File: config.mk
export PLATFORM = ihp-sg13g2
export DESIGN_NAME = axi_lite_mem_slave
export DESIGN_NICKNAME = d
export VERILOG_FILES = /design/src/rtl/axi_mem_pkg.sv /design/src/rtl/mem_slave_ram.sv /design/src/rtl/axi_lite_mem_slave.sv
export SDC_FILE = /design/constraint.sdc
export NUM_CORES = 1
export LEC_CHECK = 0
export ABC_AREA = 1
export BUFFER_PORTS_ARGS = -buffer_cell sg13g2_buf_2
export CAP_MARGIN = 40
export CORE_UTILIZATION = 23
export CTS_BUF_LIST = sg13g2_buf_16
export CTS_CLUSTER_DIAMETER = 120
export DETAILED_ROUTE_END_ITERATION = 6
export PLACE_DENSITY = 0.47
export SLEW_MARGIN = 20
export SYNTH_ARGS = -nofsm -noshare
export SYNTH_HDL_FRONTEND = slang
export SYNTH_SLANG_ARGS = --single-unit
File: constraint.sdc
create_clock -name clk -period 9.35 [get_ports clk]
set_input_delay 0.4675 -clock clk [delete_from_list [all_inputs] [get_ports clk]]
set_output_delay 0.4675 -clock clk [all_outputs]
set_load 0.02 [all_outputs]
File: src/rtl/axi_mem_pkg.sv
// Shared encodings and constants for the AXI-Lite memory slave.
package axi_mem_pkg;

  localparam int unsigned DEFAULT_DEPTH = 16;
  localparam logic [31:0] ERR_DATA      = 32'hDEAD_BEEF;

  typedef enum logic {
    R_IDLE,
    R_DATA
  } rd_state_e;

  typedef enum logic [1:0] {
    W_ADDR,
    W_DATA,
    W_RESP
  } wr_state_e;

endpackage

File: src/rtl/mem_slave_ram.sv
// DEPTH x 32 storage: one synchronous write port, one registered read port,
// whole array and read register cleared by the asynchronous reset.
module mem_slave_ram #(
  parameter int unsigned DEPTH = 16,
  parameter int unsigned AW    = $clog2(DEPTH)
) (
  input  logic          i_clk,
  input  logic          i_rst,
  input  logic          i_we,
  input  logic [AW-1:0] i_waddr,
  input  logic [31:0]   i_wdata,
  input  logic          i_re,
  input  logic [AW-1:0] i_raddr,
  output logic [31:0]   o_rdata
);

  logic [31:0] r_mem [DEPTH];
  logic [31:0] r_rdata;

  always_ff @(posedge i_clk or posedge i_rst) begin
    if (i_rst) begin
      for (int unsigned i = 0; i < DEPTH; i++) r_mem[i] <= '0;
    end else if (i_we) begin
      r_mem[i_waddr] <= i_wdata;
    end
  end

  // Read register only loads on a capture, so the value holds for the whole beat.
  always_ff @(posedge i_clk or posedge i_rst) begin
    if (i_rst)     r_rdata <= '0;
    else if (i_re) r_rdata <= r_mem[i_raddr];
  end

  assign o_rdata = r_rdata;

endmodule

File: src/rtl/axi_lite_mem_slave.sv
// AXI-Lite word-addressed memory slave with independent read and write FSMs.
// Define ADDR_CHECK_EN to flag out-of-range addresses instead of aliasing them.
module axi_lite_mem_slave
  import axi_mem_pkg::*;
#(
  parameter int unsigned DEPTH = DEFAULT_DEPTH
) (
  input  logic        clk,
  input  logic        reset,
  input  logic        ARVALID,
  input  logic [31:0] ARADDR,
  output logic        ARREADY,
  output logic        RVALID,
  output logic [31:0] RDATA,
  input  logic        RREADY,
  input  logic        AWVALID,
  input  logic [31:0] AWADDR,
  output logic        AWREADY,
  input  logic        WVALID,
  input  logic [31:0] WDATA,
  output logic        WREADY,
  output logic        BVALID,
  input  logic        BREADY,
  output logic [7:0]  rd_count,
  output logic [7:0]  wr_count,
  output logic        addr_err
);

  localparam int unsigned AW = $clog2(DEPTH);

  rd_state_e     r_rd_state, w_rd_next;
  wr_state_e     r_wr_state, w_wr_next;
  logic [AW-1:0] r_wr_idx;
  logic [7:0]    r_rd_cnt, r_wr_cnt;
  logic [31:0]   w_ram_rdata;
  logic          w_ar_hs, w_r_hs, w_aw_hs, w_w_hs, w_b_hs, w_we;
  logic          w_unused_addr;

  assign w_ar_hs = ARVALID && ARREADY;
  assign w_r_hs  = RVALID  && RREADY;
  assign w_aw_hs = AWVALID && AWREADY;
  assign w_w_hs  = WVALID  && WREADY;
  assign w_b_hs  = BVALID  && BREADY;
  assign w_unused_addr = ^{ARADDR, AWADDR};

  always_ff @(posedge clk or posedge reset) begin
    if (reset) begin
      r_rd_state <= R_IDLE;
      r_wr_state <= W_ADDR;
    end else begin
      r_rd_state <= w_rd_next;
      r_wr_state <= w_wr_next;
    end
  end

  always_comb begin
    w_rd_next = r_rd_state;
    ARREADY   = 1'b0;
    RVALID    = 1'b0;
    case (r_rd_state)
      R_IDLE: begin
        ARREADY = 1'b1;
        if (ARVALID) w_rd_next = R_DATA;
      end
      R_DATA: begin
        RVALID = 1'b1;
        if (RREADY) w_rd_next = R_IDLE;
      end
      default: w_rd_next = R_IDLE;
    endcase
  end

  always_comb begin
    w_wr_next = r_wr_state;
    AWREADY   = 1'b0;
    WREADY    = 1'b0;
    BVALID    = 1'b0;
    case (r_wr_state)
      W_ADDR: begin
        AWREADY = 1'b1;
        if (AWVALID) w_wr_next = W_DATA;
      end
      W_DATA: begin
        WREADY = 1'b1;
        if (WVALID) w_wr_next = W_RESP;
      end
      W_RESP: begin
        BVALID = 1'b1;
        if (BREADY) w_wr_next = W_ADDR;
      end
      default: w_wr_next = W_ADDR;
    endcase
  end

  always_ff @(posedge clk or posedge reset) begin
    if (reset) begin
      r_wr_idx <= '0;
      r_rd_cnt <= '0;
      r_wr_cnt <= '0;
    end else begin
      if (w_aw_hs) r_wr_idx <= AWADDR[AW+1:2];
      if (w_r_hs)  r_rd_cnt <= r_rd_cnt + 8'd1;
      if (w_b_hs)  r_wr_cnt <= r_wr_cnt + 8'd1;
    end
  end

  assign rd_count = r_rd_cnt;
  assign wr_count = r_wr_cnt;

`ifdef ADDR_CHECK_EN
  logic w_ar_err, w_aw_err;
  logic r_rd_err, r_wr_err, r_addr_err;

  assign w_ar_err = |ARADDR[31:AW+2];
  assign w_aw_err = |AWADDR[31:AW+2];

  // Error status is captured alongside the address so it tracks the beat it belongs to.
  always_ff @(posedge clk or posedge reset) begin
    if (reset) begin
      r_rd_err   <= 1'b0;
      r_wr_err   <= 1'b0;
      r_addr_err <= 1'b0;
    end else begin
      if (w_ar_hs) r_rd_err <= w_ar_err;
      if (w_aw_hs) r_wr_err <= w_aw_err;
      if ((w_ar_hs && w_ar_err) || (w_aw_hs && w_aw_err)) r_addr_err <= 1'b1;
    end
  end

  assign w_we     = w_w_hs && !r_wr_err;
  assign RDATA    = r_rd_err ? ERR_DATA : w_ram_rdata;
  assign addr_err = r_addr_err;
`else
  assign w_we     = w_w_hs;
  assign RDATA    = w_ram_rdata;
  assign addr_err = 1'b0;
`endif

  mem_slave_ram #(
    .DEPTH(DEPTH),
    .AW   (AW)
  ) u_ram (
    .i_clk  (clk),
    .i_rst  (reset),
    .i_we   (w_we),
    .i_waddr(r_wr_idx),
    .i_wdata(WDATA),
    .i_re   (w_ar_hs),
    .i_raddr(ARADDR[AW+1:2]),
    .o_rdata(w_ram_rdata)
  );

endmodule
File: ihp-sg13g2_excerpts/config.mk
# Some lines of ihp-sg13g2/config.mk
# A value set with ?= is a default, which the design's own settings replace.
export DONT_USE_CELLS += \
sg13g2_lgcp_1 \
sg13g2_sighold \
sg13g2_slgcp_1 \
sg13g2_dfrbp_2
export IO_PLACER_V ?= Metal2
export IO_PLACER_H ?= Metal3
export CORE_MARGIN ?= 17.5
export PLACE_DENSITY ?= 0.65
export MIN_ROUTING_LAYER    ?= Metal2
export MAX_ROUTING_LAYER    ?= Metal5
File: ihp-sg13g2_excerpts/tech.lef
# Some lines of ihp-sg13g2/lef/sg13g2_tech.lef
LAYER Metal2
  TYPE ROUTING ;
  DIRECTION VERTICAL ;
  PITCH 0.48 ;
  WIDTH 0.20 ;
END Metal2
LAYER Metal3
  TYPE ROUTING ;
  DIRECTION HORIZONTAL ;
  PITCH 0.42 ;
  WIDTH 0.20 ;
END Metal3
LAYER Metal4
  TYPE ROUTING ;
  DIRECTION VERTICAL ;
  PITCH 0.48 ;
  WIDTH 0.20 ;
END Metal4
LAYER Metal5
  TYPE ROUTING ;
  DIRECTION HORIZONTAL ;
  PITCH 0.42 ;
  WIDTH 0.20 ;
END Metal5
# Some lines of ihp-sg13g2/lef/sg13g2_stdcell.lef
SITE CoreSite
  CLASS CORE ;
  SIZE 0.48 BY 3.78 ;
END CoreSite
File: ihp-sg13g2_excerpts/setRC.tcl
# Some lines of ihp-sg13g2/setRC.tcl
# Resistance in kohm and capacitance in pF, per um of wire. Final timing uses extracted values instead.
set_layer_rc -layer Metal2 -resistance 2.53519E-03 -capacitance 1.69121E-04
set_layer_rc -layer Metal3 -resistance 1.54329E-03 -capacitance 1.82832E-04
set_layer_rc -layer Metal4 -resistance 6.31424E-04 -capacitance 1.66454E-04
set_layer_rc -layer Metal5 -resistance 6.84051E-04 -capacitance 8.57431E-05
set_wire_rc -signal -resistance 2.07259E-03 -capacitance 1.73072E-04
set_wire_rc -clock -resistance 2.48603E-03 -capacitance 1.44812E-04
File: ihp-sg13g2_excerpts/cells.lib
/* Parts of the Liberty data used for synthesis and timing (excerpt, values as in the source). It
   holds, for a selection of cell families, the type with the most total area after synthesis of run
   1. It also covers part of the worst setup path after synthesis of run 1. Some of that path's arcs
   have their delay table, with only the index points near the path's slews and loads. Other cells,
   attributes and tables are omitted. */
/* ihp-sg13g2/lib/sg13g2_stdcell_typ_1p20V_25C.lib */
library (sg13g2_stdcell_typ_1p20V_25C) {
  delay_model : table_lookup;
  capacitive_load_unit (1,pf);
  leakage_power_unit : "1pW";
  time_unit : "1ns";
  voltage_unit : "1V";
  nom_temperature : 25;
  nom_voltage : 1.2;
  operating_conditions (sg13g2_stdcell_typ_1p20V_25C) {
    process : 1;
    temperature : 25;
    voltage : 1.2;
  }
  lu_table_template (TIMING_DELAY_7x7ds1) {
    variable_1 : input_net_transition;
    variable_2 : total_output_net_capacitance;
  }
  cell (sg13g2_buf_16) {
    area : 45.36;
    cell_leakage_power : 1385.39;
    pin (X) {
      direction : "output";
      function : "A";
    }
    pin (A) {
      direction : "input";
      capacitance : 0.0170499;
    }
  }
  cell (sg13g2_buf_4) {
    area : 14.5152;
    pin (X) {
      direction : "output";
      function : "A";
      timing () {
        related_pin : "A";
        timing_sense : positive_unate;
        timing_type : combinational;
        cell_rise (TIMING_DELAY_7x7ds1) {
          index_1 ("0.0186, 0.0966");
          index_2 ("0.001, 0.0936, 0.156");
          values ( \
            "0.0708627, 0.146472, 0.190494", \
            "0.112562, 0.189354, 0.233147" \
          );
        }
      }
    }
    pin (A) {
      direction : "input";
      capacitance : 0.00370215;
    }
  }
  cell (sg13g2_buf_8) {
    area : 23.5872;
    pin (X) {
      direction : "output";
      function : "A";
      timing () {
        related_pin : "A";
        timing_sense : positive_unate;
        timing_type : combinational;
        cell_fall (TIMING_DELAY_7x7ds1) {
          index_1 ("0.0186, 0.0966, 0.174");
          index_2 ("0.001, 0.1872");
          values ( \
            "0.0630408, 0.128584", \
            "0.100198, 0.166951", \
            "0.124937, 0.193854" \
          );
        }
      }
    }
    pin (A) {
      direction : "input";
      capacitance : 0.00856578;
    }
  }
  cell (sg13g2_dfrbpq_1) {
    area : 48.9888;
    cell_leakage_power : 510.516;
    pin (Q) {
      direction : "output";
      function : "IQ";
    }
    pin (CLK) {
      direction : "input";
      capacitance : 0.00276968;
    }
    pin (D) {
      direction : "input";
      capacitance : 0.00141962;
    }
    pin (RESET_B) {
      direction : "input";
      capacitance : 0.00508666;
    }
    ff (IQ,IQN) {
      clear : "RESET_B'";
      clocked_on : "CLK";
      next_state : "D";
    }
  }
  cell (sg13g2_inv_1) {
    area : 5.4432;
    pin (Y) {
      direction : "output";
      function : "!(A)";
      timing () {
        related_pin : "A";
        timing_sense : negative_unate;
        timing_type : combinational;
        cell_rise (TIMING_DELAY_7x7ds1) {
          index_1 ("0.0186, 0.0966");
          index_2 ("0.001, 0.0234, 0.039");
          values ( \
            "0.0205647, 0.0848969, 0.128137", \
            "0.0398334, 0.127379, 0.172342" \
          );
        }
      }
    }
    pin (A) {
      direction : "input";
      capacitance : 0.00286745;
    }
  }
  cell (sg13g2_nand2_1) {
    area : 7.2576;
    cell_leakage_power : 81.2456;
    pin (Y) {
      direction : "output";
      function : "!(A*B)";
      timing () {
        related_pin : "A";
        timing_sense : negative_unate;
        timing_type : combinational;
        cell_rise (TIMING_DELAY_7x7ds1) {
          index_1 ("0.0186, 0.0966, 0.174");
          index_2 ("0.001, 0.0234");
          values ( \
            "0.022718, 0.0868603", \
            "0.0437056, 0.129513", \
            "0.0541793, 0.163308" \
          );
        }
      }
      timing () {
        related_pin : "B";
        timing_sense : negative_unate;
        timing_type : combinational;
        cell_fall (TIMING_DELAY_7x7ds1) {
          index_1 ("0.0186, 0.0966, 0.174");
          index_2 ("0.001, 0.0234");
          values ( \
            "0.0350609, 0.128175", \
            "0.0596944, 0.16506", \
            "0.0739712, 0.196359" \
          );
        }
      }
    }
    pin (A) {
      direction : "input";
      capacitance : 0.00288593;
    }
    pin (B) {
      direction : "input";
      capacitance : 0.00297812;
    }
  }
  cell (sg13g2_nand3_1) {
    area : 9.072;
    pin (Y) {
      direction : "output";
      function : "!(A*B*C)";
      timing () {
        related_pin : "A";
        timing_sense : negative_unate;
        timing_type : combinational;
        cell_rise (TIMING_DELAY_7x7ds1) {
          index_1 ("0.0186, 0.0966");
          index_2 ("0.001, 0.0234");
          values ( \
            "0.0256186, 0.0893872", \
            "0.0492942, 0.132368" \
          );
        }
        cell_fall (TIMING_DELAY_7x7ds1) {
          index_1 ("0.0186, 0.0966, 0.174");
          index_2 ("0.001, 0.0234");
          values ( \
            "0.0439296, 0.180243", \
            "0.0694206, 0.217081", \
            "0.0856332, 0.252329" \
          );
        }
      }
    }
    pin (A) {
      direction : "input";
      capacitance : 0.00287977;
    }
    pin (B) {
      direction : "input";
      capacitance : 0.00300949;
    }
    pin (C) {
      direction : "input";
      capacitance : 0.00297917;
    }
  }
  cell (sg13g2_o21ai_1) {
    area : 9.072;
    cell_leakage_power : 126.64;
    pin (Y) {
      direction : "output";
      function : "!((A1+A2)*B1)";
    }
    pin (A1) {
      direction : "input";
      capacitance : 0.00337155;
    }
    pin (A2) {
      direction : "input";
      capacitance : 0.0033406;
    }
    pin (B1) {
      direction : "input";
      capacitance : 0.00320963;
    }
  }
}
Word-level counts from Yosys, hierarchy flattened --
Cells that the tools add are included.
Word-level totals: flip-flop bits (word level) 567, output and inout port bits 54
Operators by class: mux-type cells 18, order comparisons 3, equality and inequality tests 5, $add $sub $neg 2, bitwise logic cells 3, reductions and logical operators 8
Operators with widths (count):
- $bwmux 512 | 1
- $bmux 32 s4 | 1
- $demux 32 s4 | 1
- $mux 32 | 3
- $add 8x1->8 const B | 2
- $ge 5x5->1 const B | 2
- $not 4->5 | 2
- $mux 1 | 7
- $logic_and 1x1->1 | 6
- $mux 2 | 3
- $ne 2x2->1 const B | 3
- $pmux 2 s3 | 1
- $lt 5x1->1 const B | 1
- $reduce_and 3->1 | 1
- $eq 2x1->1 const B | 1
- $eq 2x2->1 const B | 1
- $logic_not 2->1 | 1
- $pmux 1 s2 | 1
- $not 1->1 | 1

Depth between registers and ports, before layout --
Gate-level depths: netlist of run 1.
depth in word-level cells 6, gate-level depth with buffers 13, depth with buffers taken out 9

Modules after synthesis --
A second synthesis of run 1 with hierarchy kept.
Unflattened totals: cell total of the unflattened synthesis 3241, area, all modules 52138.6 µm²
By module, submodules not included:
- mem_slave_ram | cells each 3145, instances 1, area an instance 50320.6 µm², sequential area each 26649.9 µm²
- axi_lite_mem_slave | cells each 96, instances 1, area an instance 1818.0 µm², sequential area each 1126.7 µm²

Least setup slack after synthesis of run 1 --
OpenSTA, ideal clock, no wires.
path kind input-to-reg, from input ARADDR[4], to register u_ram.r_rdata[0] (netlist: u_ram.o_rdata[0]), stages on the path 13, path slack 8.032 ns, setup time 0.117 ns, path buffers 4, data required time 9.233 ns, data arrival time 1.200 ns, cells stage by stage buf_8 inv_1 buf_4 buf_8 buf_8 nand2_1 nand3_1 nand2_1 nand2_1 nand3_1 nand2_1 nand2_1 nand2_1
Between the ends: word-level cells in the longest chain between the ends 4
RTL lines:
- start: declaration | RTL line axi_lite_mem_slave.sv:11 | input logic [31:0] ARADDR,
- $not 4->5 (not written as such) | RTL line mem_slave_ram.sv:31 | else if (i_re) r_rdata <= r_mem[i_raddr];
- $bmux 32 s4 | RTL line mem_slave_ram.sv:31
- $mux 32 (not written as such) (2 in series) | RTL line mem_slave_ram.sv:31
- end signal: assignment | RTL line mem_slave_ram.sv:31
- end: declaration | RTL line mem_slave_ram.sv:18 | logic [31:0] r_rdata;
Every way passes these cells. The select of a mux whose other input is x is not followed. A chain may end at the register's enable or synchronous reset.

Worst setup path after layout of run 1 --
from input ARADDR[4], to register u_ram.r_rdata[18] (netlist: u_ram.o_rdata[18])
The elaborated chain is that of the path after synthesis.

The excerpt's cells in the synthesized netlist of run 1 --
Cells by type:
- dfrbpq_1 | count 567, area of all instances 27776.6 µm²
- nand2_1 | count 1324, area of all instances 9609.1 µm²
- o21ai_1 | count 515, area of all instances 4672.1 µm²
- buf_16 | count 96, area of all instances 4354.6 µm²
- nand3_1 | count 295, area of all instances 2676.2 µm²
- buf_8 | count 35, area of all instances 825.6 µm²
- inv_1 | count 76, area of all instances 413.7 µm²
- buf_4 | count 8, area of all instances 116.1 µm²
- types not in the excerpt (18) | count 309, area of all instances 2756.1 µm²
- total | count 3225, area of all instances 53200.0 µm²

Cell delays on the worst setup path before layout of run 1 --
OpenSTA, ideal clock, no wires.
Start of the path: path kind input-to-reg, arrival at the input port 0.4675 ns
Arc by arc:
- buf_8 | arc A to X, edge in and out fall to fall, slew at the input 0.0000 ns, fanout 10, load 0.0356 pF, arc delay 0.0663 ns, output arrival 0.5338 ns
- inv_1 | arc A to Y, edge in and out fall to rise, slew at the input 0.0282 ns, fanout 1, load 0.0039 pF, arc delay 0.0315 ns, output arrival 0.5653 ns
- buf_4 | arc A to X, edge in and out rise to rise, slew at the input 0.0258 ns, fanout 8, load 0.0334 pF, arc delay 0.1012 ns, output arrival 0.6666 ns
- buf_8 | arc A to X, edge in and out rise to rise, slew at the input 0.0501 ns, fanout 10, load 0.0871 pF, arc delay 0.1050 ns, output arrival 0.7716 ns
- buf_8 | arc A to X, edge in and out rise to rise, slew at the input 0.0570 ns, fanout 10, load 0.0293 pF, arc delay 0.0856 ns, output arrival 0.8572 ns
- nand2_1 | arc A to Y, edge in and out rise to fall, slew at the input 0.0297 ns, fanout 1, load 0.0028 pF, arc delay 0.0414 ns, output arrival 0.8986 ns
- nand3_1 | arc A to Y, edge in and out fall to rise, slew at the input 0.0310 ns, fanout 1, load 0.0031 pF, arc delay 0.0356 ns, output arrival 0.9342 ns
- nand2_1 | arc B to Y, edge in and out rise to fall, slew at the input 0.0474 ns, fanout 1, load 0.0028 pF, arc delay 0.0522 ns, output arrival 0.9864 ns
- nand2_1 | arc A to Y, edge in and out fall to rise, slew at the input 0.0343 ns, fanout 1, load 0.0029 pF, arc delay 0.0328 ns, output arrival 1.0192 ns
- nand3_1 | arc A to Y, edge in and out rise to fall, slew at the input 0.0410 ns, fanout 1, load 0.0029 pF, arc delay 0.0629 ns, output arrival 1.0821 ns
- nand2_1 | arc B to Y, edge in and out fall to rise, slew at the input 0.0574 ns, fanout 1, load 0.0029 pF, arc delay 0.0455 ns, output arrival 1.1276 ns
- nand2_1 | arc A to Y, edge in and out rise to fall, slew at the input 0.0332 ns, fanout 1, load 0.0028 pF, arc delay 0.0424 ns, output arrival 1.1700 ns
- nand2_1 | arc A to Y, edge in and out fall to rise, slew at the input 0.0425 ns, fanout 1, load 0.0014 pF, arc delay 0.0304 ns, output arrival 1.2005 ns
End of the path: data arrival time 1.2005 ns, data required time 9.2325 ns, path slack 8.0320 ns

==> impl_metrics.prom, run 1 <==
# TYPE chip_impl_metric gauge
chip_impl_metric{name="gpl.final_weighted_congestion",unit=""} 0.4512
chip_impl_metric{name="cts_buffer_depth",unit=""} 3
chip_impl_metric{name="fp.dieW",unit="µm"} 515.9
chip_impl_metric{name="count_of_final_hold_check_violations",unit=""} 0
chip_impl_metric{name="synth_sequential_area_ratio",unit=""} 0.5221
chip_impl_metric{name="r2r_cells",unit=""} 11
chip_impl_info{name="timing.critical_path.from_type",value="input pin"} 1
chip_impl_metric{name="flow.area_growth_from_synthesis",unit="%"} 4.904
chip_impl_metric{name="yosysTopAreaCellShare",unit=""} 0.5221
chip_impl_metric{name="max_cap_viol_count",unit=""} 0
chip_impl_metric{name="grt_first_pass_wirelength",unit="µm"} 174800
chip_impl_info{name="cpMostUsedCell",value="sg13g2_buf_1"} 1
chip_impl_metric{name="fin_crit",unit="ns"} 2.552
chip_impl_metric{name="die_h",unit="µm"} 515.9
chip_impl_metric{name="dieArea",unit="µm²"} 266200
chip_impl_metric{name="htreeDepth",unit=""} 4
chip_impl_metric{name="cell_internal_pwr",unit="mW"} 6.482
chip_impl_metric{name="fillerInstances",unit=""} 15910
chip_impl_metric{name="dp_worst_setup_slack",unit="ns"} 6.380
chip_impl_info{name="failed_checks",value="fanout limit"} 1
chip_impl_metric{name="number_of_buffers_inserted_by_port_buffering",unit=""} 99
chip_impl_info{name="timing.rr.end",value="u_ram.r_mem[15]$_DFFE_PP0P_"} 1
chip_impl_metric{name="slew-limit-headroom",unit=""} 0.8357
chip_impl_info{name="grt_setup_unrepaired",value="no"} 1
chip_impl_metric{name="totalWireLength",unit="µm"} 117300
chip_impl_metric{name="wl_per_cell",unit="µm"} 32.20
chip_impl_metric{name="timing.final.setup_violations",unit=""} 0
chip_impl_metric{name="yosysWarnings",unit=""} 1
chip_impl_metric{name="cts.repair_timing.setup_buffer_count",unit=""} 0
chip_impl_metric{name="overflow",unit=""} 0
chip_impl_metric{name="synth_cell_type_count",unit=""} 26
chip_impl_metric{name="cts_sink_cnt",unit=""} 567
chip_impl_metric{name="cts_repair_resize_count",unit=""} 0
chip_impl_info{name="synth.area.top_cells",value="sg13g2_dfrbpq_1 52%, sg13g2_nand2_1 18%, sg13g2_o21ai_1 8.8%"} 1
chip_impl_metric{name="p_sw_frac",unit=""} 0.2088
chip_impl_metric{name="hold_buffers",unit=""} 0
chip_impl_metric{name="grt.total_usage",unit=""} 0.05675
chip_impl_info{name="outcome",value="finished, violations left"} 1
chip_impl_metric{name="p_sw",unit="mW"} 1.714
chip_impl_info{name="synth_largest_area_cell",value="sg13g2_dfrbpq_1"} 1
chip_impl_info{name="r2r-start",value="r_wr_state[0]$_DFFE_PP0P_"} 1
chip_impl_metric{name="transition_time_of_the_tightest_slew_check_pin",unit="ns"} 0.4118
chip_impl_info{name="min_path_type",value="input pin to flip-flop"} 1
chip_impl_metric{name="report.final.slew_viol_count",unit=""} 0
chip_impl_metric{name="worst_ep_arrival_time",unit="ns"} 2.78
chip_impl_metric{name="timing.final.ws_setup",unit="ns"} 6.798
chip_impl_metric{name="mappedNetlistArea",unit="µm²"} 53200
chip_impl_metric{name="drtAntennaViolNets",unit=""} 0
chip_impl_metric{name="layout-drive-gt1-share",unit=""} 0.06427
chip_impl_metric{name="drc_errors",unit=""} 0
chip_impl_metric{name="power.density",unit="nW/µm²"} 147.1
chip_impl_metric{name="area_used_by_multi_input_combinational_logic",unit="µm²"} 18750
chip_impl_metric{name="taps",unit=""} 0
chip_impl_info{name="worstPathCellList",value="buf_2, inv_1, buf_1, buf_1, buf_1, buf_1, buf_1, buf_1, buf_1, buf_1, nand2_1, nand3_1, nand3_1, nand3_1, nand3_1, nand2_1"} 1
chip_impl_metric{name="vdd_drop_max",unit="µV"} 6070
chip_impl_metric{name="insertion_delay_of_the_later_clocked_pin_in_the_worst_skew_pair",unit="ns"} 0.35
chip_impl_info{name="timing.setup.critical_path_class",value="input pin to flip-flop"} 1
chip_impl_metric{name="place.detailed.hpwl",unit="µm"} 87280
chip_impl_metric{name="routed_via_density",unit=""} 6.136
chip_impl_metric{name="syn-num-nets",unit=""} 3328
chip_impl_metric{name="worst_path_largest_cell_delay",unit="ns"} 0.23
chip_impl_info{name="critPathCaptureType",value="flip-flop"} 1
chip_impl_metric{name="achievable_freq",unit="MHz"} 391.9
chip_impl_metric{name="post_synth_inst_count",unit=""} 3225
chip_impl_metric{name="numCtsBuffers",unit=""} 91
chip_impl_metric{name="initial_utilization",unit=""} 0.2325
chip_impl_metric{name="syn-mean-instance-area",unit="µm²"} 16.50
chip_impl_metric{name="worst_ep_required_time",unit="ns"} 9.57
chip_impl_metric{name="clkPwrFrac",unit=""} 0.284
chip_impl_metric{name="drt_iter0_drc",unit=""} 879
chip_impl_metric{name="finish.net_count",unit=""} 3732
chip_impl_metric{name="vias",unit=""} 22340
chip_impl_metric{name="pin_count_of_the_biggest_net_entering_global_routing",unit=""} 17
chip_impl_metric{name="finClkSkew",unit="ns"} 0.01595
chip_impl_info{name="crit_path_top_delay_cell",value="sg13g2_buf_1"} 1
chip_impl_info{name="critical_path.startpoint",value="ARADDR[4]"} 1
chip_impl_metric{name="portion_of_the_clock_cycle_consumed_by_the_worst_path_in_the_final_layout",unit=""} 0.2729
chip_impl_metric{name="seq_power_share",unit=""} 0.581
chip_impl_metric{name="vias_in_the_first_global_route",unit=""} 23510
chip_impl_metric{name="io_pins",unit=""} 157
chip_impl_metric{name="antenna_found_initial",unit=""} 1
chip_impl_metric{name="worst-r2r-setup-slack",unit="ns"} 7.13
chip_impl_info{name="tritoncts",value="built"} 1
chip_impl_metric{name="wire_length_the_detailed_router_placed_on_metal2",unit="µm"} 60670
chip_impl_metric{name="leakage",unit="nW"} 11050
chip_impl_info{name="critical_path.endpoint",value="u_ram.o_rdata[18]$_DFFE_PP0P_"} 1
chip_impl_metric{name="crit_fanout",unit=""} 8
chip_impl_metric{name="setup_tns",unit="ns"} 0
chip_impl_metric{name="pwr-share-comb",unit=""} 0.135
chip_impl_metric{name="coreArea",unit="µm²"} 228800
chip_impl_info{name="clock_root_cell",value="sg13g2_buf_16"} 1
chip_impl_metric{name="regArea",unit="µm²"} 27780
chip_impl_metric{name="metal3_wirelength",unit="µm"} 55500
chip_impl_metric{name="antennaDiodeCount",unit=""} 0
chip_impl_metric{name="wl_metal4",unit="µm"} 1084
chip_impl_metric{name="flip_flop_and_latch_count_after_synthesis",unit=""} 567
chip_impl_metric{name="path_clk_slew",unit="ns"} 0.02
chip_impl_metric{name="placement_rows",unit=""} 126
chip_impl_metric{name="fanout_violations",unit=""} 1
chip_impl_metric{name="drt_pass1_iterations",unit=""} 4
-- Yosys cell counts, drive strengths merged --
cell	count
nand3b	7
nand3	295
dfrbpq	567
nor2	41
inv	78
a21oi	18
mux2	2
xnor2	9
xor2	4
nand4	1
o21ai	515
tielo	1
nand2	1343
nor3	6
buf	261
nand2b	47
nor2b	30
-- worst max-delay path, delay by kind of cell --
family	cells	cell delay, ns
buffers and inverters	10	1.87
and+or+nand+nor	6	0.43
-- worst min path at each step --
stage / end / cells after the start / from / slack, ns
floorplan: u_ram.r_mem[10]$_DFFE_PP0P_ / 2 / u_ram.r_mem[10]$_DFFE_PP0P_ / 0.26
global placement: rd_count[7]$_DFFE_PP0P_ / 1 / rd_count[7]$_DFFE_PP0P_ / 0.27
detailed placement: rd_count[7]$_DFFE_PP0P_ / 1 / rd_count[7]$_DFFE_PP0P_ / 0.28
CTS: r_rd_state$_DFF_PP0_ / 2 / RREADY / 0.16
global route: r_wr_state[1]$_DFFE_PP0P_ / 2 / BREADY / 0.17
finish: r_wr_state[1]$_DFFE_PP0P_ / 2 / BREADY / 0.27
-- area by class of cell --
type | count | area share
sequential | 567 | 0.4977
multi-input combinational | 2318 | 0.3360
clock buffer | 98 | 0.07965
timing repair buffer | 572 | 0.07760
inverter | 78 | 0.007835
clock inverter | 7 | 0.001105
tie | 1 | 0.0001300
-- logic make-up (layout without fill, tap and decap cells) --
| group | count (synthesis) | count (layout) | synth area share |
|---|---|---|---|
| AO/OA/AOI/OAI | 533 | 533 | 0.09089 |
| multiplexers | 2 | 2 | 0.0006821 |
| XOR/XNOR | 13 | 13 | 0.003547 |
| buffers and inverters | 339 | 755 | 0.1253 |
| flip-flops | 567 | 567 | 0.5221 |
| AND/OR/NAND/NOR | 1770 | 1770 | 0.2573 |
| other | 1 | 1 | 0.0001364 |
-- sequential cells by signal (all words and copies together), names as in the netlist --
register,count
u_ram.r_mem,512
r_rd_state,1
rd_count,8
wr_count,8
r_wr_state,2
r_wr_idx,4
u_ram.o_rdata,32
-- layout by cell type, fill, tap and decap left out, types with 2 or more instances in the layout --
cell / n
sg13g2_buf_1: 473
sg13g2_nor2b_1: 29
sg13g2_nand3_1: 295
sg13g2_buf_2: 99
sg13g2_mux2_1: 2
sg13g2_a21oi_1: 18
sg13g2_xor2_1: 4
sg13g2_inv_4: 5
sg13g2_nand2_1: 1324
sg13g2_inv_2: 5
sg13g2_nand3b_1: 7
sg13g2_nor3_2: 5
sg13g2_nand2b_1: 47
sg13g2_inv_1: 75
sg13g2_nand2_2: 19
sg13g2_nor2_1: 39
sg13g2_buf_16: 98
sg13g2_xnor2_1: 9
sg13g2_dfrbpq_1: 567
sg13g2_o21ai_1: 515
sg13g2_nor2_2: 2
-- per-layer routing --
| layer | vias up | global-route usage | part of all wire |
|---|---|---|---|
| Metal5 | - | 0 | 0 |
| Metal2 | 10490 | 0.1306 | 0.52 |
| Metal1 | 11680 | - | - |
| Metal4 | 0 | 0 | 0.0092 |
| Metal3 | 172 | 0.09870 | 0.47 |
-- power groups by stage --
stage	registers [mW]	clock network, mW	logic, mW
5_1_grt	4.84	2.44	1.28
6_report	4.77	2.33	1.11
3_5_place_dp	4.80	0	1.12
2_1_floorplan	4.81	0	0.883
3_3_place_gp	4.79	0	1.10
4_1_cts	4.78	2.35	1.12
-- stage by stage --
stage / instances / power, mW / hold WS (ns) / area [µm²] / utilization
2_1_floorplan: 3225 / 5.693 / 0.2641 / 53200 / -
3_3_place_gp: 3536 / 5.895 / 0.2702 / 51300 / 0.2242
3_5_place_dp: 3536 / 5.916 / 0.2772 / 51300 / 0.2242
4_1_cts: 3641 / 8.245 / 0.1646 / 55810 / 0.2439
5_1_grt: 3641 / 8.554 / 0.1740 / 55810 / 0.2439
6_report: 3641 / 8.207 / 0.2707 / 55810 / 0.2439
(Power assumes the default switching activity.)
==> run 2: changes to the inputs <==
--- a/config.mk
+++ b/config.mk
@@ -5,7 +5,7 @@
 export SDC_FILE = /design/constraint.sdc
 export NUM_CORES = 1
 export LEC_CHECK = 0
-export ABC_AREA = 1
+export ABC_AREA = 0
 export BUFFER_PORTS_ARGS = -buffer_cell sg13g2_buf_2
 export CAP_MARGIN = 40
 export CORE_UTILIZATION = 23
==> constraint.sdc (replaced) <==
create_clock -name clk -period 2.25 [get_ports clk]
set_input_delay 0.1125 -clock clk [delete_from_list [all_inputs] [get_ports clk]]
set_output_delay 0.1125 -clock clk [all_outputs]
set_load 0.02 [all_outputs]
==> run 2 against run 1 <==
Worst setup slack got worse by 6.3 ns. First-iteration DRC count fell by 29%. Design area down 1.9%. Core utilization grew 0.89 points. Critical path type is now flip-flop to flip-flop. Clock power rose to 4.1 times the previous value. The flow still finishes with violations (fanout limit). Critical path depth shrank 10. Die area fell by 5.5%. Via count shrank 24%.
==> impl_metrics.prom, run 2 <==
# TYPE chip_impl_metric gauge
chip_impl_metric{name="mappedNetlistArea",unit="µm²"} 50060
chip_impl_metric{name="setup_tns",unit="ns"} 0
chip_impl_metric{name="htreeDepth",unit=""} 4
chip_impl_info{name="tritoncts",value="built"} 1
chip_impl_metric{name="fillerInstances",unit=""} 14400
chip_impl_metric{name="post_synth_inst_count",unit=""} 2201
chip_impl_info{name="crit_path_top_delay_cell",value="sg13g2_nor2b_2"} 1
chip_impl_metric{name="placement_rows",unit=""} 123
chip_impl_metric{name="finClkSkew",unit="ns"} 0.01472
chip_impl_metric{name="yosysTopAreaCellShare",unit=""} 0.5549
chip_impl_metric{name="grt.total_usage",unit=""} 0.05382
chip_impl_metric{name="dieArea",unit="µm²"} 251500
chip_impl_metric{name="wl_per_cell",unit="µm"} 40.25
chip_impl_info{name="critPathCaptureType",value="flip-flop"} 1
chip_impl_metric{name="placement.cell_area",unit="µm²"} 49660
chip_impl_metric{name="place.detailed.hpwl",unit="µm"} 76820
chip_impl_metric{name="power.density",unit="nW/µm²"} 646.5
chip_impl_metric{name="portion_of_the_clock_cycle_consumed_by_the_worst_path_in_the_final_layout",unit=""} 0.7719
chip_impl_metric{name="leakage",unit="nW"} 10500
chip_impl_metric{name="layout-drive-gt1-share",unit=""} 0.1248
chip_impl_metric{name="critical_path_buf_inv_count",unit=""} 1
chip_impl_metric{name="drc_errors",unit=""} 0
chip_impl_info{name="final_cell_mix",value="567 x sg13g2_dfrbpq_1, 510 x sg13g2_mux2_1, 309 x sg13g2_buf_1, 259 x sg13g2_nand2b_1, 194 x sg13g2_o21ai_1"} 1
chip_impl_metric{name="grt_first_pass_wirelength",unit="µm"} 153000
chip_impl_metric{name="antennaDiodeCount",unit=""} 0
chip_impl_metric{name="vias_in_the_first_global_route",unit=""} 18860
chip_impl_metric{name="synth_cell_type_count",unit=""} 31
chip_impl_metric{name="coreArea",unit="µm²"} 216700
chip_impl_info{name="post_synth_most_frequent_cells",value="567 x sg13g2_dfrbpq_1, 510 x sg13g2_mux2_1, 259 x sg13g2_nand2b_1, 194 x sg13g2_o21ai_1, 131 x sg13g2_nand3_1"} 1
chip_impl_info{name="min_path_type",value="input pin to flip-flop"} 1
chip_impl_metric{name="insertion_delay_of_the_later_clocked_pin_in_the_worst_skew_pair",unit="ns"} 0.34
chip_impl_metric{name="worst_ep_arrival_time",unit="ns"} 1.95
chip_impl_info{name="outcome",value="finished, violations left"} 1
chip_impl_info{name="grt_setup_unrepaired",value="no"} 1
chip_impl_metric{name="totalWireLength",unit="µm"} 105200
chip_impl_metric{name="antenna_found_initial",unit=""} 0
chip_impl_metric{name="synth_sequential_area_ratio",unit=""} 0.5549
chip_impl_info{name="synth.area.top_cells",value="sg13g2_dfrbpq_1 55%, sg13g2_mux2_1 18%, sg13g2_nand2b_1 4.7%"} 1
chip_impl_metric{name="area_used_by_multi_input_combinational_logic",unit="µm²"} 17520
chip_impl_metric{name="flow.area_growth_from_synthesis",unit="%"} 9.401
chip_impl_metric{name="syn-num-nets",unit=""} 2304
chip_impl_metric{name="yosysWarnings",unit=""} 1
chip_impl_metric{name="cts_repair_resize_count",unit=""} 0
chip_impl_info{name="worstPathCellList",value="nand3b_1, nor2_2, nand2_2, nor2b_2, buf_4, mux2_1"} 1
chip_impl_metric{name="gpl.final_weighted_congestion",unit=""} 0.4478
chip_impl_metric{name="drt_iter0_drc",unit=""} 620
chip_impl_metric{name="cts_buffer_depth",unit=""} 3
chip_impl_metric{name="vias",unit=""} 17020
chip_impl_metric{name="numCtsBuffers",unit=""} 89
chip_impl_metric{name="flip_flop_and_latch_count_after_synthesis",unit=""} 567
chip_impl_metric{name="largest_register_ffs",unit=""} 512
chip_impl_metric{name="transition_time_of_the_tightest_slew_check_pin",unit="ns"} 0.4776
chip_impl_metric{name="fin_area",unit="µm²"} 54770
chip_impl_metric{name="pin_count_of_the_biggest_net_entering_global_routing",unit=""} 17
chip_impl_metric{name="finish.net_count",unit=""} 2707
chip_impl_metric{name="die_h",unit="µm"} 501.5
chip_impl_info{name="synth_largest_area_cell",value="sg13g2_dfrbpq_1"} 1
chip_impl_metric{name="io_pins",unit=""} 157
chip_impl_metric{name="fanout_violations",unit=""} 1
chip_impl_metric{name="timing.final.ws_setup",unit="ns"} 0.5132
chip_impl_metric{name="slew-limit-headroom",unit=""} 0.8095
chip_impl_metric{name="fp.dieW",unit="µm"} 501.5
chip_impl_metric{name="path_clk_slew",unit="ns"} 0.02
chip_impl_info{name="clock_root_cell",value="sg13g2_buf_16"} 1
chip_impl_metric{name="overflow",unit=""} 0
chip_impl_metric{name="number_of_buffers_inserted_by_port_buffering",unit=""} 99
chip_impl_metric{name="worst_ep_required_time",unit="ns"} 2.46
chip_impl_info{name="timing.critical_path.from_type",value="flip-flop"} 1
chip_impl_metric{name="regArea",unit="µm²"} 27780
chip_impl_metric{name="max_cap_viol_count",unit=""} 0
chip_impl_metric{name="cts_sink_cnt",unit=""} 567
chip_impl_metric{name="initial_utilization",unit=""} 0.2310
chip_impl_metric{name="routed_via_density",unit=""} 6.513
chip_impl_metric{name="drtAntennaViolNets",unit=""} 0
chip_impl_info{name="worst_path_dominant_cell_family",value="simple AND/OR/NAND/NOR gates"} 1
chip_impl_metric{name="timing.final.setup_violations",unit=""} 0
chip_impl_metric{name="crit_fanout",unit=""} 7
chip_impl_info{name="timing.setup.critical_path_class",value="flip-flop to flip-flop"} 1
chip_impl_info{name="register_with_the_highest_flop_count",value="u_ram.r_mem"} 1
chip_impl_metric{name="report.final.slew_viol_count",unit=""} 0
chip_impl_metric{name="taps",unit=""} 0
chip_impl_info{name="failed_checks",value="fanout limit"} 1
chip_impl_metric{name="dp_worst_setup_slack",unit="ns"} 0.4410
chip_impl_metric{name="fin_crit",unit="ns"} 1.737
chip_impl_metric{name="vdd_drop_max",unit="µV"} 7544
chip_impl_metric{name="achievable_freq",unit="MHz"} 575.8
chip_impl_metric{name="worst_path_largest_cell_delay",unit="ns"} 0.39
chip_impl_metric{name="drt_pass1_iterations",unit=""} 4
chip_impl_info{name="dominantRegCellSynth",value="sg13g2_dfrbpq_1"} 1
chip_impl_info{name="post-synth-top-count-cell",value="sg13g2_dfrbpq_1"} 1
chip_impl_info{name="mostFrequentLayoutCell",value="sg13g2_dfrbpq_1"} 1
chip_impl_metric{name="syn-mean-instance-area",unit="µm²"} 22.75
chip_impl_metric{name="post-layout-total-power",unit="mW"} 35.41
chip_impl_metric{name="count_of_final_hold_check_violations",unit=""} 0
run 2: path summary, 6_finish.rpt:
check                                          start                      endpoint  slack [ns]  cells after the start
setup / recovery           r_wr_state[0]$_DFFE_PP0P_  u_ram.r_mem[232]$_DFFE_PP0P_        0.51                      6
hold / removal                                WVALID     r_wr_state[1]$_DFFE_PP0P_        0.09                      3
setup reg to reg           r_wr_state[0]$_DFFE_PP0P_  u_ram.r_mem[232]$_DFFE_PP0P_        0.51                      6
hold reg to reg              wr_count[7]$_DFFE_PP0P_       wr_count[7]$_DFFE_PP0P_        0.27                      1
max in group asynchronous                      reset  u_ram.r_mem[401]$_DFFE_PP0P_        1.07                      7
min in group asynchronous                      reset  u_ram.r_mem[358]$_DFFE_PP0P_        0.39                      3
run 2: area by class of cell:
| cell class | instances | area share |
|---|---|---|
| clock buffer | 98 | 0.08116 |
| multi-input combinational | 1392 | 0.3199 |
| inverter | 3 | 0.0005300 |
| sequential | 567 | 0.5072 |
| clock inverter | 2 | 0.0002319 |
| timing repair buffer | 550 | 0.09090 |
| tie | 1 | 0.0001325 |
run 2: kinds of logic (layout without fill, tap and decap cells):
| group | Yosys count | count (layout) | synth area share |
|---|---|---|---|
| AND/OR/NAND/NOR | 569 | 569 | 0.1019 |
| flip-flops | 567 | 567 | 0.5549 |
| AO/OA/AOI/OAI | 291 | 291 | 0.05614 |
| buffers and inverters | 241 | 653 | 0.09507 |
| other | 1 | 1 | 0.0001450 |
| multiplexers | 516 | 516 | 0.1872 |
| XOR/XNOR | 16 | 16 | 0.004639 |
run 2: stage by stage:
step	util	cells	hold WS, ns
after floorplan	-	2201	0.1863
after global placement	0.2292	2473	0.2746
after detailed placement	0.2292	2473	0.2759
after CTS	0.2527	2613	0.02833
after global routing	0.2527	2613	0.02530
final	0.2527	2613	0.09171
run 2: power breakdown:
group / total [mW] / switching, mW / internal, mW
Clock: 9.53 / 3.20 / 6.32
Sequential: 20.8 / 1.40 / 19.4
Combinational: 5.05 / 1.91 / 3.15
run 2: repair_timing:
item	in CTS	in global routing
setup buffers	0	0
hold buffers	40	0
hold endpoints to repair	89	0
run 2: tightest hold or removal path, stage by stage:
cell and delay (ns):
sg13g2_buf_2 0.07, sg13g2_nand3b_1 0.15, sg13g2_o21ai_1 0.07
run 2: per-layer routing:
metal	part of all wire	up-vias	wire length [µm]	track usage
Metal5	0.000076	-	8	0
Metal4	0.0052	2	547	0.0001147
Metal3	0.49	91	52030	0.09842
Metal2	0.50	7952	52580	0.1178
Metal1	-	8973	-	-
==> run 3: changes to the inputs <==
==> constraint.sdc (replaced) <==
create_clock -name clk -period 1.5 [get_ports clk]
set_input_delay 0.075 -clock clk [delete_from_list [all_inputs] [get_ports clk]]
set_output_delay 0.075 -clock clk [all_outputs]
set_load 0.02 [all_outputs]
==> run 3 against run 2 <==
The flow still finishes with violations (fanout limit). Register-to-register slack got worse by 0.36 ns. Sequential power up 50%. Core utilization up 0.85 points. Count of clock-buffer cells in the layout stayed put. Total power rose by 51%. Worst setup slack worse by 0.36 ns. Design area is 3.4% higher. Clock power grew 51%. First-iteration DRC count is 0.32% lower. Non-clock buffer count rose by 49. Largest cell class unchanged.
==> impl_metrics.prom, run 3 (synthesized netlist as in run 2, its figures left out) <==
# TYPE chip_impl_metric gauge
chip_impl_metric{name="flow.area_growth_from_synthesis",unit="%"} 13.10
chip_impl_metric{name="regArea",unit="µm²"} 27780
chip_impl_info{name="crit_path_top_delay_cell",value="sg13g2_dfrbpq_1"} 1
chip_impl_metric{name="largest_register_ffs",unit=""} 512
chip_impl_metric{name="leakage",unit="nW"} 10430
chip_impl_metric{name="worst_path_largest_cell_delay",unit="ns"} 0.22
chip_impl_metric{name="achievable_freq",unit="MHz"} 743.0
chip_impl_info{name="timing.critical_path.from_type",value="flip-flop"} 1
chip_impl_metric{name="post-layout-total-power",unit="mW"} 53.53
chip_impl_metric{name="insertion_delay_of_the_later_clocked_pin_in_the_worst_skew_pair",unit="ns"} 0.36
chip_impl_info{name="outcome",value="finished, violations left"} 1
chip_impl_metric{name="r2r_cells",unit=""} 7
chip_impl_metric{name="cts_sink_cnt",unit=""} 567
chip_impl_info{name="min_path_type",value="input pin to flip-flop"} 1
chip_impl_metric{name="coreArea",unit="µm²"} 216700
chip_impl_metric{name="gpl.final_weighted_congestion",unit=""} 0.4486
chip_impl_metric{name="worst-r2r-setup-slack",unit="ns"} 0.15
chip_impl_metric{name="fanout_violations",unit=""} 1
chip_impl_metric{name="fin_crit",unit="ns"} 1.346
chip_impl_metric{name="worst_ep_required_time",unit="ns"} 1.73
chip_impl_metric{name="timing.final.setup_violations",unit=""} 0
chip_impl_metric{name="taps",unit=""} 0
chip_impl_info{name="register_with_the_highest_flop_count",value="u_ram.r_mem"} 1
chip_impl_metric{name="fp.dieW",unit="µm"} 501.5
chip_impl_metric{name="routed_via_density",unit=""} 6.457
chip_impl_metric{name="antenna_found_initial",unit=""} 1
chip_impl_metric{name="place.detailed.hpwl",unit="µm"} 78280
chip_impl_metric{name="antennaDiodeCount",unit=""} 0
chip_impl_metric{name="grt_first_pass_wirelength",unit="µm"} 156100
chip_impl_metric{name="worst_ep_arrival_time",unit="ns"} 1.57
chip_impl_info{name="r2r-start",value="r_wr_state[0]$_DFFE_PP0P_"} 1
chip_impl_metric{name="slew-limit-headroom",unit=""} 0.8896
chip_impl_metric{name="transition_time_of_the_tightest_slew_check_pin",unit="ns"} 0.2768
chip_impl_metric{name="vdd_drop_max",unit="µV"} 22790
chip_impl_metric{name="vias_in_the_first_global_route",unit=""} 19150
chip_impl_metric{name="htreeDepth",unit=""} 4
chip_impl_metric{name="holdPathStages",unit=""} 5
chip_impl_metric{name="totalWireLength",unit="µm"} 107700
chip_impl_metric{name="drt_pass1_iterations",unit=""} 7
chip_impl_metric{name="drt_iter0_drc",unit=""} 618
chip_impl_metric{name="final_core_util",unit=""} 0.2613
chip_impl_info{name="worstHoldStart",value="ARADDR[5]"} 1
chip_impl_metric{name="finClkSkew",unit="ns"} 0.02179
chip_impl_metric{name="pin_count_of_the_biggest_net_entering_global_routing",unit=""} 17
chip_impl_info{name="tritoncts",value="built"} 1
chip_impl_metric{name="power.density",unit="nW/µm²"} 945.3
chip_impl_info{name="timing.rr.end",value="u_ram.r_mem[9]$_DFFE_PP0P_"} 1
chip_impl_info{name="final_cell_mix",value="567 x sg13g2_dfrbpq_1, 510 x sg13g2_mux2_1, 269 x sg13g2_buf_1, 259 x sg13g2_nand2b_1, 194 x sg13g2_o21ai_1"} 1
chip_impl_metric{name="area_used_by_multi_input_combinational_logic",unit="µm²"} 17520
chip_impl_metric{name="drtAntennaViolNets",unit=""} 0
chip_impl_metric{name="dieArea",unit="µm²"} 251500
chip_impl_metric{name="vias",unit=""} 17210
chip_impl_metric{name="max_cap_viol_count",unit=""} 0
chip_impl_metric{name="number_of_buffers_inserted_by_port_buffering",unit=""} 99
chip_impl_info{name="clock_root_cell",value="sg13g2_buf_16"} 1
chip_impl_metric{name="die_h",unit="µm"} 501.5
chip_impl_info{name="timing.setup.critical_path_class",value="flip-flop to flip-flop"} 1
chip_impl_info{name="mostFrequentLayoutCell",value="sg13g2_dfrbpq_1"} 1
chip_impl_metric{name="finish.net_count",unit=""} 2757
chip_impl_metric{name="grt.total_usage",unit=""} 0.05526
chip_impl_metric{name="count_of_final_hold_check_violations",unit=""} 0
chip_impl_info{name="worstPathCellList",value="nor2b_2, nand4_1, buf_1, nor2_2, buf_8, buf_2, mux2_1"} 1
chip_impl_metric{name="placement_rows",unit=""} 123
chip_impl_metric{name="path_clk_slew",unit="ns"} 0.02
chip_impl_metric{name="report.final.slew_viol_count",unit=""} 0
chip_impl_info{name="failed_checks",value="fanout limit"} 1
chip_impl_metric{name="finalHoldWorstSlack",unit="ns"} 0.2049
chip_impl_metric{name="numCtsBuffers",unit=""} 90
chip_impl_metric{name="cts_buffer_depth",unit=""} 3
chip_impl_info{name="worstHoldEndpoint",value="u_ram.o_rdata[10]$_DFFE_PP0P_"} 1
chip_impl_metric{name="io_pins",unit=""} 157
chip_impl_metric{name="layout-drive-gt1-share",unit=""} 0.1545
chip_impl_metric{name="initial_utilization",unit=""} 0.2310
chip_impl_info{name="critPathCaptureType",value="flip-flop"} 1
chip_impl_metric{name="crit_fanout",unit=""} 6
chip_impl_metric{name="overflow",unit=""} 0
chip_impl_metric{name="fillerInstances",unit=""} 14290
chip_impl_metric{name="wl_per_cell",unit="µm"} 40.39
chip_impl_metric{name="drc_errors",unit=""} 0
chip_impl_metric{name="portion_of_the_clock_cycle_consumed_by_the_worst_path_in_the_final_layout",unit=""} 0.8972
-- run 3: worst max-delay path by stage --
| stage | startpoint | endpoint | slack, ns | depth (start not counted) |
|---|---|---|---|---|
| after floorplan | r_wr_state[0]$_DFFE_PP0P_ | u_ram.r_mem[29]$_DFFE_PP0P_ | 0.35 | 8 |
| after global placement | r_rd_state$_DFF_PP0_ | u_ram.o_rdata[31]$_DFFE_PP0P_ | 0.01 | 6 |
| after detailed placement | r_rd_state$_DFF_PP0_ | u_ram.o_rdata[0]$_DFFE_PP0P_ | 0.005 | 6 |
| after CTS | r_rd_state$_DFF_PP0_ | u_ram.o_rdata[19]$_DFFE_PP0P_ | 0.05 | 6 |
| after global routing | r_wr_state[0]$_DFFE_PP0P_ | u_ram.r_mem[283]$_DFFE_PP0P_ | -0.01 | 8 |
| final | r_wr_state[0]$_DFFE_PP0P_ | u_ram.r_mem[9]$_DFFE_PP0P_ | 0.15 | 7 |
-- run 3: repair_timing --
action,CTS,global route
pin swaps,0,2
endpoints found under the hold margin,162,15
setup buffers,0,1
gates resized for setup,1,4
gates cloned,0,0
hold buffers,44,2
setup endpoints to repair,3,35
-- run 3: cell type report --
class / count / area share
multi-input cells: 1392 / 0.3094
tie cells: 1 / 0.0001282
repair buffers: 599 / 0.1198
flip-flops and latches: 567 / 0.4906
clock buffers: 98 / 0.07851
clock inverters: 6 / 0.0007370
inverters: 3 / 0.0008331
-- run 3: where the power goes --
part,switching [mW],total (mW),internal (mW)
clock network,4.85,14.4,9.50
logic,2.91,7.92,5.01
registers,2.11,31.2,29.1
total,9.87,53.5,43.6
-- run 3: critical path: cells and delay by family (launching register included) --
family,cells,cell delay (ns)
and+or+nand+nor,3,0.40
muxes,1,0.17
buffers and inverters,3,0.43
DFF,1,0.22
-- run 3: per-stage QoR --
| stage | area, µm² | setup WS [ns] | setup TNS, ns | std cells |
|---|---|---|---|---|
| floorplan | 50090 | 0.3450 | 0 | 2201 |
| global placement | 51370 | 0.01142 | 0 | 2516 |
| detailed placement | 51370 | 0.004774 | 0 | 2516 |
| CTS | 56580 | 0.04727 | 0 | 2664 |
| global route | 56620 | -0.01276 | -0.02104 | 2666 |
| finish | 56620 | 0.1541 | 0 | 2666 |
-- run 3: metal layers --
metal / vias up / wire, µm / GRT usage
Metal3: 94 / 53120 / 0.09984
Metal2: 8045 / 53810 / 0.1225
Metal5: - / 24 / 0
Metal1: 9071 / - / -
Metal4: 4 / 737 / 0
